**config.mk**
```make
export PLATFORM = ihp-sg13g2
export DESIGN_NAME = ram_march_bist
export DESIGN_NICKNAME = d
export VERILOG_FILES = /design/src/rtl/ram_march_bist.sv
export SDC_FILE = /design/constraint.sdc
export NUM_CORES = 1
export LEC_CHECK = 0
export BUFFER_PORTS_ARGS = -buffer_cell sg13g2_buf_2
export CAP_MARGIN = 20
export CORE_UTILIZATION = 39
export DETAILED_ROUTE_END_ITERATION = 7
export PLACE_DENSITY_LB_ADDON = 0.12
export SLEW_MARGIN = 15
export SYNTH_ARGS = -nofsm -noshare
export SYNTH_HDL_FRONTEND = slang
export SYNTH_SLANG_ARGS = --single-unit
```
**constraint.sdc**
```tcl
create_clock -name clk -period 1.17 [get_ports clk]
set_input_delay 0.117 -clock clk [delete_from_list [all_inputs] [get_ports clk]]
set_output_delay 0.117 -clock clk [all_outputs]
set_load 0.01 [all_outputs]
```
**src/rtl/ram_march_bist.sv**
```systemverilog
// March C- BIST initiator for a single-port synchronous RAM (registered, read-first dout).
// Define RAM_BIST_FAIL_LOG_EN to build the first-failure log (fail_addr/fail_data/fail_elem).
module ram_march_bist #(
   parameter int unsigned DATA_WIDTH    = 8,
   parameter int unsigned ADDRESS_WIDTH = 4,
   parameter int unsigned DEPTH         = 16
) (
   input  logic                     clk,
   input  logic                     rst_n,
   input  logic                     start,
   output logic                     busy,
   output logic                     done,
   output logic                     pass,
   output logic                     ram_we,
   output logic [ADDRESS_WIDTH-1:0] ram_addr,
   output logic [DATA_WIDTH-1:0]    ram_din,
   input  logic [DATA_WIDTH-1:0]    ram_dout,
   output logic [ADDRESS_WIDTH-1:0] fail_addr,
   output logic [DATA_WIDTH-1:0]    fail_data,
   output logic [2:0]               fail_elem
);

   typedef enum logic [3:0] {
      StIdle, StM0, StM1, StM2, StM3, StM4, StM5, StFlush, StDone
   } state_e;

   localparam logic [ADDRESS_WIDTH-1:0] AddrLast = ADDRESS_WIDTH'(DEPTH - 1);
   localparam logic [ADDRESS_WIDTH-1:0] AddrOne  = ADDRESS_WIDTH'(1);
   localparam logic [DATA_WIDTH-1:0]    Ones     = '1;

   state_e                     state_q, state_d, next_st;
   logic [ADDRESS_WIDTH-1:0]   addr_q, addr_d;
   logic                       phase_q, phase_d;
   logic                       fail_q, fail_d;
   logic                       pass_q, pass_d;
   logic                       rd_valid_q, rd_exp_q;
   logic                       is_elem, two_phase, descending, wr_ones, exp_ones, next_desc;
   logic                       read_cycle, addr_end, mismatch;

   // Per-element attributes: direction, read/write patterns and successor.
   always_comb begin
      is_elem    = 1'b1;
      two_phase  = 1'b0;
      descending = 1'b0;
      wr_ones    = 1'b0;
      exp_ones   = 1'b0;
      next_st    = StIdle;
      next_desc  = 1'b0;
      unique case (state_q)
         StM0: next_st = StM1;
         StM1: begin
            two_phase = 1'b1;
            wr_ones   = 1'b1;
            next_st   = StM2;
         end
         StM2: begin
            two_phase = 1'b1;
            exp_ones  = 1'b1;
            next_st   = StM3;
            next_desc = 1'b1;
         end
         StM3: begin
            two_phase  = 1'b1;
            descending = 1'b1;
            wr_ones    = 1'b1;
            next_st    = StM4;
            next_desc  = 1'b1;
         end
         StM4: begin
            two_phase  = 1'b1;
            descending = 1'b1;
            exp_ones   = 1'b1;
            next_st    = StM5;
         end
         StM5: next_st = StFlush;
         default: is_elem = 1'b0;
      endcase
   end

   assign addr_end = descending ? (addr_q == '0) : (addr_q == AddrLast);
   assign mismatch = rd_valid_q && (ram_dout != (rd_exp_q ? Ones : '0));

   always_comb begin
      state_d    = state_q;
      addr_d     = addr_q;
      phase_d    = phase_q;
      pass_d     = pass_q;
      fail_d     = fail_q | mismatch;
      ram_we     = 1'b0;
      ram_addr   = '0;
      ram_din    = '0;
      read_cycle = 1'b0;
      if (is_elem) begin
         // Two-phase elements: phase 0 reads, phase 1 writes the same address.
         read_cycle = two_phase ? ~phase_q : (state_q == StM5);
         ram_we     = two_phase ? phase_q : (state_q == StM0);
         ram_addr   = addr_q;
         ram_din    = (ram_we && wr_ones) ? Ones : '0;
         if (two_phase) begin
            phase_d = ~phase_q;
         end
         if (!two_phase || phase_q) begin
            if (addr_end) begin
               state_d = next_st;
               addr_d  = next_desc ? AddrLast : '0;
            end else if (descending) begin
               addr_d = addr_q - AddrOne;
            end else begin
               addr_d = addr_q + AddrOne;
            end
         end
      end else begin
         case (state_q)
            StIdle: begin
               if (start) begin
                  state_d = StM0;
                  addr_d  = '0;
                  phase_d = 1'b0;
                  fail_d  = 1'b0;
                  pass_d  = 1'b0;
               end
            end
            StFlush: begin
               state_d = StDone;
               pass_d  = ~fail_d;
            end
            StDone:  state_d = StIdle;
            default: state_d = StIdle;
         endcase
      end
   end

   always_ff @(posedge clk or negedge rst_n) begin
      if (!rst_n) begin
         state_q    <= StIdle;
         addr_q     <= '0;
         phase_q    <= 1'b0;
         fail_q     <= 1'b0;
         pass_q     <= 1'b0;
         rd_valid_q <= 1'b0;
         rd_exp_q   <= 1'b0;
      end else begin
         state_q    <= state_d;
         addr_q     <= addr_d;
         phase_q    <= phase_d;
         fail_q     <= fail_d;
         pass_q     <= pass_d;
         rd_valid_q <= read_cycle;
         rd_exp_q   <= exp_ones;
      end
   end

   assign busy = is_elem || (state_q == StFlush);
   assign done = (state_q == StDone);
   assign pass = pass_q;

`ifdef RAM_BIST_FAIL_LOG_EN
   logic [ADDRESS_WIDTH-1:0] rd_addr_q, fail_addr_q;
   logic [DATA_WIDTH-1:0]    fail_data_q;
   logic [2:0]               rd_elem_q, fail_elem_q, elem_num;

   always_comb begin
      elem_num = 3'd0;
      case (state_q)
         StM1:    elem_num = 3'd1;
         StM2:    elem_num = 3'd2;
         StM3:    elem_num = 3'd3;
         StM4:    elem_num = 3'd4;
         StM5:    elem_num = 3'd5;
         default: elem_num = 3'd0;
      endcase
   end

   always_ff @(posedge clk or negedge rst_n) begin
      if (!rst_n) begin
         rd_addr_q   <= '0;
         rd_elem_q   <= '0;
         fail_addr_q <= '0;
         fail_data_q <= '0;
         fail_elem_q <= '0;
      end else begin
         rd_addr_q <= ram_addr;
         rd_elem_q <= elem_num;
         if (state_q == StIdle && start) begin
            fail_addr_q <= '0;
            fail_data_q <= '0;
            fail_elem_q <= '0;
         end else if (mismatch && !fail_q) begin
            fail_addr_q <= rd_addr_q;
            fail_data_q <= ram_dout;
            fail_elem_q <= rd_elem_q;
         end
      end
   end

   assign fail_addr = fail_addr_q;
   assign fail_data = fail_data_q;
   assign fail_elem = fail_elem_q;
`else
   assign fail_addr = '0;
   assign fail_data = '0;
   assign fail_elem = '0;
`endif

endmodule

```
# Yosys cells after proc, flatten, opt, wreduce, memory -nomap -nowiden
# Index checks and enable logic that the tools add are counted.
totals:
  ff_bits: 13
  rom_bits: 0
  mem_count: 0
  latch_bits: 0
  mem_bits_rw: 0
classes:
  n_reduce_logical: 20
  muxes: 36
  n_eq_ne: 15
  multipliers: 0
  n_addsub: 2
  div: 0
  order_cmp: 0
  shifts: 0
  n_bitwise: 4
op_table:
  columns: ["cell", "n"]
  rows:
  - ["4-bit 2-to-1 mux", 12]
  - ["8-bit 2-to-1 mux", 3]
  - ["1-bit 2-to-1 mux", 18]
  - ["3-bit one-hot mux with 6 select lines", 1]
  - ["4-bit by 3-bit == test with 1-bit output (second input constant)", 4]
  - ["3-bit AND reduction", 4]
  - ["4-bit by 2-bit == test with 1-bit output (second input constant)", 2]
  - ["4-bit == test (second input constant)", 2]
  - ["4-bit logical NOT", 2]
  - ["8-bit != test", 1]
  - ["4-bit one-hot mux with 2 select lines", 1]
  - ["2-bit OR reduction", 4]
  - ["2-bit by 1-bit != test with 1-bit output (second input constant)", 3]
  - ["2-bit nonzero test", 3]
  - ["6-bit OR reduction", 1]
  - ["4-bit by 1-bit adder with 4-bit output (second input constant)", 1]
  - ["4-bit by 1-bit == test with 1-bit output (second input constant)", 1]
  - ["4-bit OR reduction", 1]
  - ["4-bit by 1-bit subtractor with 4-bit output (second input constant)", 1]
  - ["3-bit != test (second input constant)", 1]
  - ["1-bit inverter", 3]
  - ["1-bit logical AND", 2]
  - ["1-bit logical OR", 2]
  - ["2-bit != test (second input constant)", 1]
  - ["3 further kinds", 3]

# Logic depth before layout (Yosys ltp)
# Gate-level depths: netlist (run 1).
depth:
  word_depth: 7
  ltp_mapped: 7
  ltp_nobuf: 5

# Worst setup path before layout (run 1)
# Ideal clock, no wire load.
synth_timing:
  path_kind: "reg-to-output"
  start: "register state_q[2]"
  end: "output port ram_din[1]"
  slack_ns: -0.019
  arrival_ns: 1.072
  stages_incl_launch_ff: 6
  path_buffers: 3
  required_time_ns: 1.053
  cell_sequence: "dfrbpq_1 buf_8 buf_1 xnor2_1 nor4_1 buf_1"
synth_between:
  elab_chain_cells: 7
  elab_cells_between_ends: 16
  cone_classes: "eq/ne (6); mux (6); reduce/logical (4)"
synth_rtl:
  columns: ["item", "line", "source"]
  rows:
  - ["start, declared", "31", "state_e state_q, state_d, next_st;"]
  - ["start signal, assigned", "135", "state_q <= StIdle;"]
  - ["start signal, assigned", "143", "state_q <= state_d;"]
  - ["4-bit by 3-bit == test with 1-bit output or 4-bit by 2-bit == test with 1-bit output (tied branches)", "49", "unique case (state_q)"]
  - ["4-bit OR reduction (no line)", null, null]
  - ["1-bit 2-to-1 mux", "49", null]
  - ["1-bit 2-to-1 mux", "96", "ram_we = two_phase ? phase_q : (state_q == StM0);"]
  - ["1-bit logical AND", "98", "ram_din = (ram_we && wr_ones) ? Ones : '0;"]
  - ["8-bit 2-to-1 mux", "98", null]
  - ["8-bit 2-to-1 mux *", "93", "if (is_elem) begin"]
  - ["end, declared", "16", "output logic [DATA_WIDTH-1:0] ram_din,"]
# Mark *: on every way between the ends. The rest lies on a longest branch, timed or not.

# Final worst setup path (run 1)
layout_timing:
  start: "register phase_q"
  end: "output port ram_din[1]"
layout_between:
  elab_chain_cells: 4
layout_rtl:
  columns: ["item", "line", "source"]
  rows:
  - ["start, declared", "33", "logic phase_q, phase_d;"]
  - ["start signal, assigned", "145", "phase_q <= phase_d;"]
  - ["1-bit 2-to-1 mux", "96", null]
  - ["1-bit logical AND", "98", null]
  - ["8-bit 2-to-1 mux", "98", null]
  - ["8-bit 2-to-1 mux", "93", null]
# No other way between the ends.

==> results of run 1 <==
[worst min path at each step]
stage           start         to  slack, ns  cells after the start
5_1_grt         rst_n    phase_q       0.17                      1
3_5_place_dp   fail_q     fail_q       0.29                      2
3_3_place_gp   fail_q     fail_q       0.28                      2
4_1_cts         rst_n    phase_q       0.17                      1
6_report        rst_n    phase_q       0.17                      1
2_1_floorplan   rst_n  addr_q[0]       0.21                      0
[worst register-to-register path: cells and delay by family, from the launching register on]
kind | cells | stage delay (ns)
buffers and inverters | 1 | 0.11
AND/OR/NAND/NOR | 3 | 0.47
flip-flops | 1 | 0.21
AO/OA/AOI/OAI | 2 | 0.18
[cell usage after synthesis, types with 3 or more instances]
library cell	count
or2_1	4
nor2b_1	3
buf_2	3
nor4_1	4
nand2_1	10
nand4_1	4
inv_1	10
nand3_1	9
o21ai_1	12
nor2_1	15
nand2b_1	6
a221oi_1	3
nor3_1	6
dfrbpq_1	13
buf_1	24
and2_1	6
buf_8	3
a21oi_1	16
[cell type report]
| type | instances | area (sq um) | share of cell area |
|---|---|---|---|
| clock inverter | 1 | 5.44 | 0.00226 |
| multi-input combinational | 110 | 1050 | 0.438 |
| sequential | 13 | 644 | 0.267 |
| inverter | 10 | 54.4 | 0.0226 |
| tie | 15 | 109 | 0.0452 |
| timing repair buffer | 56 | 499 | 0.207 |
| clock buffer | 3 | 43.5 | 0.0181 |
[kinds of logic (layout without fill, tap and decap cells)]
group                  Yosys count  in the layout  synth area share
AO/OA/AOI/OAI                   34             34             0.166
AND/OR/NAND/NOR                 74             74             0.335
buffers and inverters           40             70             0.163
other                            1             15           0.00362
XOR/XNOR                         2              2            0.0145
flip-flops                      13             13             0.317
[what timing repair did]
action,4_1_cts,5_1_grt
gates resized for setup,3,11
setup endpoints to repair,8,16
setup buffers,1,2
pin swaps,1,2
gates cloned,0,0
[where the power goes]
| group | internal [W] | switching [W] |
|---|---|---|
| Clock | 0.0000974 | 0.000102 |
| Sequential | 0.000569 | 0 |
| Combinational | 0.0000106 | 0.0000253 |
[routing by layer]
metal / up-vias / GRT usage / share of wire
Metal2: 545 / 0.132 / 0.46
Metal5: - / 0 / 0
Metal1: 622 / - / -
Metal4: 0 / 0 / 0.011
Metal3: 25 / 0.100 / 0.53
[state kept, by name (all words and copies together), names as in the netlist]
name / flops
addr_q: 4
fail_q: 1
pass: 1
phase_q: 1
rd_exp_q: 1
rd_valid_q: 1
state_q: 4
[metrics by stage]
stage | setup WS (ns) | hold slack [ns] | area (sq um) | TNS, ns
after floorplan | 0.152 | 0.214 | 2120 | 0
after global placement | 0.0701 | 0.278 | 2280 | 0
after detailed placement | 0.0568 | 0.287 | 2280 | 0
after CTS | 0.0230 | 0.170 | 2340 | 0
after global routing | -0.00131 | 0.171 | 2410 | -0.00562
final | 0.0764 | 0.169 | 2410 | 0
==> impl_metrics.json, run 1 <==
{
  "status": "completed",
  "synthDistinctLibCells": 27,
  "required_ns": 1.05,
  "cts_tree": "done",
  "fp-row-count": 18,
  "worstPathCellList": "buf_1 -> inv_1 -> nor4_2 -> buf_4 -> buf_2",
  "synth_area_sq_mm": 0.00201,
  "numCtsBuffers": 3,
  "drc": 0,
  "ys_ff_latch": 13,
  "wl_metal3_mm": 2.40,
  "dr.first_iter.drc_count": 94,
  "powerDensity_mw_per_mm2": 334,
  "synth_top_area_frac": 0.317,
  "min_period_over_period": 0.935,
  "cp_slowest_cell": "dfrbpq_1",
  "fin_nets": 220,
  "portBuffers": 26,
  "fp.dieW_um": 107,
  "fin_util": 0.498,
  "avgSynthCellArea_sq_um": 12.2,
  "drv_fanout": 0,
  "crit_start": "phase_q",
  "antenna_found_initial": 0,
  "core_sq_mm": 0.00483,
  "pin_count": 42,
  "ant_nets": 0,
  "relSlewSlack": 0.907,
  "fp.dieH_um": 107,
  "critPathMaxStageDelay_ns": 0.24,
  "cts_hold_buf": 0,
  "viasPerCell": 5.73,
  "final_common_cell": "buf_2",
  "cp_num_buf_inv": 4,
  "grt_max_degree": 9,
  "final.setup_skew_ns": 0.00294,
  "cts_sinks": 13,
  "gp_congestion": 0.593,
  "critical_path_class": "register to primary output",
  "wl_metal4_um": 49,
  "area.growth.synth_to_final_pct": 20.1,
  "cp_max_fo": 8,
  "fill_cells": 316,
  "end_kind": "primary output",
  "hpwl_mm": 3.74,
  "vias": 1192,
  "drv_cap": 0,
  "ff2ff_setup_slack_ns": 0.08,
  "start_util": 0.415,
  "reg2reg_depth": 6,
  "grt_pass1_wl_mm": 7.37,
  "synth_area_leaders": "dfrbpq_1, buf_1, a21oi_1, nor2_1, o21ai_1",
  "drt-total-wl_mm": 4.53,
  "crit_end": "ram_din[1]",
  "vdd_drop_max_v": 0.00570,
  "cts_root_buf": "buf_4",
  "synth_seq_area_share": 0.317,
  "final_layout_size_suffix_gt1_frac": 0.207,
  "gr-total-overflow": 0,
  "power_w": 0.000805,
  "grt_pass1_vias": 1248,
  "worstReg2RegStart": "state_q[1]",
  "wl_per_cell_um": 21.8,
  "post-route-min-period_ns": 1.09,
  "finalSetupViolations": 0,
  "power_leakage_nw": 158,
  "hold_violations": 0,
  "dp_cells": 201,
  "cts.clk_slew.worst_paths_ns": 0.05,
  "cp-start-kind": "register",
  "n_antenna_cell": 0,
  "die-area_sq_mm": 0.0114,
  "synth_ff_type": "dfrbpq_1",
  "yosysWarnings": 1,
  "layout_common_cells": "buf_2, buf_1, a21oi_1",
  "cts_max_path_buffers": 2,
  "min_path_type": "input pin to asynchronous set/reset pin",
  "final_cells": 208,
  "reg2reg_to": "addr_q[2]",
  "tightest_slew_ns": 0.233,
  "nWellTaps": 0,
  "path_depth": 5,
  "grt_usage": 0.0572,
  "cpLargestDelayFamily": "buffers and inverters",
  "drv_slew": 0,
  "yosysTopAreaCell": "dfrbpq_1",
  "synthesis.instances": 164,
  "dr.pass1.iters": 4,
  "arrival_ns": 0.98,
  "wl_metal2_mm": 2.08,
  "htree_levels": 1,
  "clk_latency_ns": 0.18,
  "clock.fmax_mhz": 914
}
No activity file was read; power rests on OpenSTA's default activity.
==> inputs of run 2 (changes only) <==
--- a/config.mk
+++ b/config.mk
@@ -9,3 +9,3 @@
 export CAP_MARGIN = 20
-export CORE_UTILIZATION = 39
+export CORE_UTILIZATION = 52
 export DETAILED_ROUTE_END_ITERATION = 7
--- a/constraint.sdc
+++ b/constraint.sdc
@@ -3,2 +3,2 @@
 set_output_delay 0.117 -clock clk [all_outputs]
-set_load 0.01 [all_outputs]
+set_load 0.1 [all_outputs]
==> impl_metrics.json, run 2 (synthesis gave the netlist of run 1 again) <==
{
  "fin_util": 0.802,
  "die-area_sq_mm": 0.00943,
  "wl_metal3_mm": 2.10,
  "post-route-min-period_ns": 1.12,
  "p_sw_w": 0.000192,
  "critPathMaxStageDelay_ns": 0.22,
  "pin_count": 42,
  "n_antenna_cell": 0,
  "drc": 0,
  "power_frac_seq": 0.689,
  "power_frac_comb": 0.142,
  "arrival_ns": 1.01,
  "reg_top3": "addr_q (4), state_q (4)",
  "tightest_slew_ns": 0.214,
  "dr.first_iter.drc_count": 88,
  "grt_usage": 0.0716,
  "fin_nets": 229,
  "clock.fmax_mhz": 890,
  "core_sq_mm": 0.00372,
  "final_common_cell": "buf_1",
  "min_path_type": "input pin to asynchronous set/reset pin",
  "cts_hold_buf": 0,
  "end_kind": "primary output",
  "wl_metal2_mm": 2.32,
  "power_frac_clock": 0.169,
  "antenna_found_initial": 0,
  "critical_path_class": "register to primary output",
  "area.growth.synth_to_final_pct": 48.5,
  "hpwl_mm": 3.81,
  "fin_ws_ns": 0.0466,
  "power_w": 0.000825,
  "cts_root_buf": "buf_2",
  "min_period_over_period": 0.960,
  "required_ns": 1.05,
  "tns_ns": 0,
  "powerDensity_mw_per_mm2": 277,
  "final_layout_size_suffix_gt1_frac": 0.240,
  "wl_metal4_um": 345,
  "p_int_w": 0.000633,
  "relSlewSlack": 0.915,
  "cts_tree": "done",
  "rsz0062_at_grt": "true",
  "drv_slew": 0,
  "grt_pass1_vias": 1231,
  "gr-total-overflow": 0,
  "numCtsBuffers": 3,
  "ff2ff_setup_slack_ns": 0.06,
  "grt_max_degree": 9,
  "vdd_drop_max_v": 0.00115,
  "fp-row-count": 16,
  "worstReg2RegStart": "state_q[2]",
  "path_common_cell": "buf_8",
  "reg2reg_to": "state_q[1]",
  "ant_nets": 0,
  "viasPerCell": 6.13,
  "worstPathCellList": "buf_8 -> xnor2_1 -> nor4_2 -> buf_8 -> buf_16",
  "cp_slowest_cell": "dfrbpq_2",
  "placed_area_sq_mm": 0.00275,
  "dr.pass1.iters": 5,
  "p_sw_frac": 0.233,
  "fp.dieH_um": 97.1,
  "cp-start-kind": "register",
  "cts_max_path_buffers": 2,
  "drv_fanout": 0,
  "drt-total-wl_mm": 4.77,
  "wl_per_cell_um": 22.0,
  "finalSetupViolations": 0,
  "final.setup_skew_ns": 0.00490,
  "reg2reg_depth": 7,
  "postLayoutCellArea_sq_mm": 0.00298,
  "status": "completed",
  "htree_levels": 1,
  "cts.clk_slew.worst_paths_ns": 0.07,
  "cts_sinks": 13,
  "fp.dieW_um": 97.1,
  "power_leakage_nw": 79.0,
  "dp_slack_ns": 0.0429,
  "drv_cap": 0,
  "vias": 1331,
  "nWellTaps": 0,
  "layout_common_cells": "buf_1, buf_2, a21oi_1, nor2_1, tielo",
  "hold_violations": 0,
  "portBuffers": 26,
  "clk_latency_ns": 0.17,
  "gp_congestion": 0.547,
  "grt_pass1_wl_mm": 7.60,
  "cp_max_fo": 8,
  "start_util": 0.540
}
[run 2: cell count changes in the layout (fill, tap and decap cells not counted), moves of 3 or more]
cell    before  now
buf_1       24   28
buf_16       0   12
buf_2       29   18
buf_8        2    5
[run 2: metal layers]
metal   track usage  share of wire  vias up
Metal1            -              -      642
Metal2        0.195           0.49      593
Metal3        0.104           0.44       94
Metal4            0          0.072        2
Metal5            0              0        -
[run 2: worst max path at each step]
stage,startpoint,end,slack [ns],depth (start not counted)
floorplan,state_q[2],ram_din[1],-0.65,5
global placement,state_q[1],addr_q[3],0.08,6
detailed placement,state_q[1],state_q[1],0.04,5
CTS,state_q[0],ram_we,0.005,6
global route,state_q[2],state_q[1],-0.04,7
finish,state_q[1],ram_din[1],0.05,5
[run 2: repair_timing]
item,in CTS,in global routing
setup buffers,4,11
gates resized for setup,10,13
setup endpoints to repair,15,22
pin swaps,3,6
endpoints found under the hold margin,0,0
[run 2: power by group through the flow]
stage,logic [W],registers [W],clock network [W]
6_report,0.000117,0.000568,0.000139
5_1_grt,0.000121,0.000566,0.000162
4_1_cts,0.000114,0.000566,0.000147
3_5_place_dp,0.000114,0.000575,0
3_3_place_gp,0.000113,0.000575,0
2_1_floorplan,0.000105,0.000576,0
[run 2: area by class of cell]
| type | instances | area (sq um) |
|---|---|---|
| clock buffer | 3 | 27.2 |
| multi-input combinational | 110 | 1060 |
| timing repair buffer | 65 | 1070 |
| sequential | 13 | 646 |
| clock inverter | 1 | 5.44 |
| fill | 156 | 737 |
| tie | 15 | 109 |
| inverter | 10 | 56.2 |
[run 2: stage by stage]
step / std cells / hold slack [ns]
3_3_place_gp: 198 / 0.280
4_1_cts: 206 / 0.167
3_5_place_dp: 198 / 0.289
5_1_grt: 217 / 0.165
2_1_floorplan: 178 / 0.214
6_report: 217 / 0.180
[run 2: worst max-delay path: cells and delay by family (launching register included)]
family	cells	cell delay, ns
xor gates and xnor gates	1	0.12
and+or+nand+nor	1	0.14
DFF	1	0.22
buffers and inverters	3	0.37
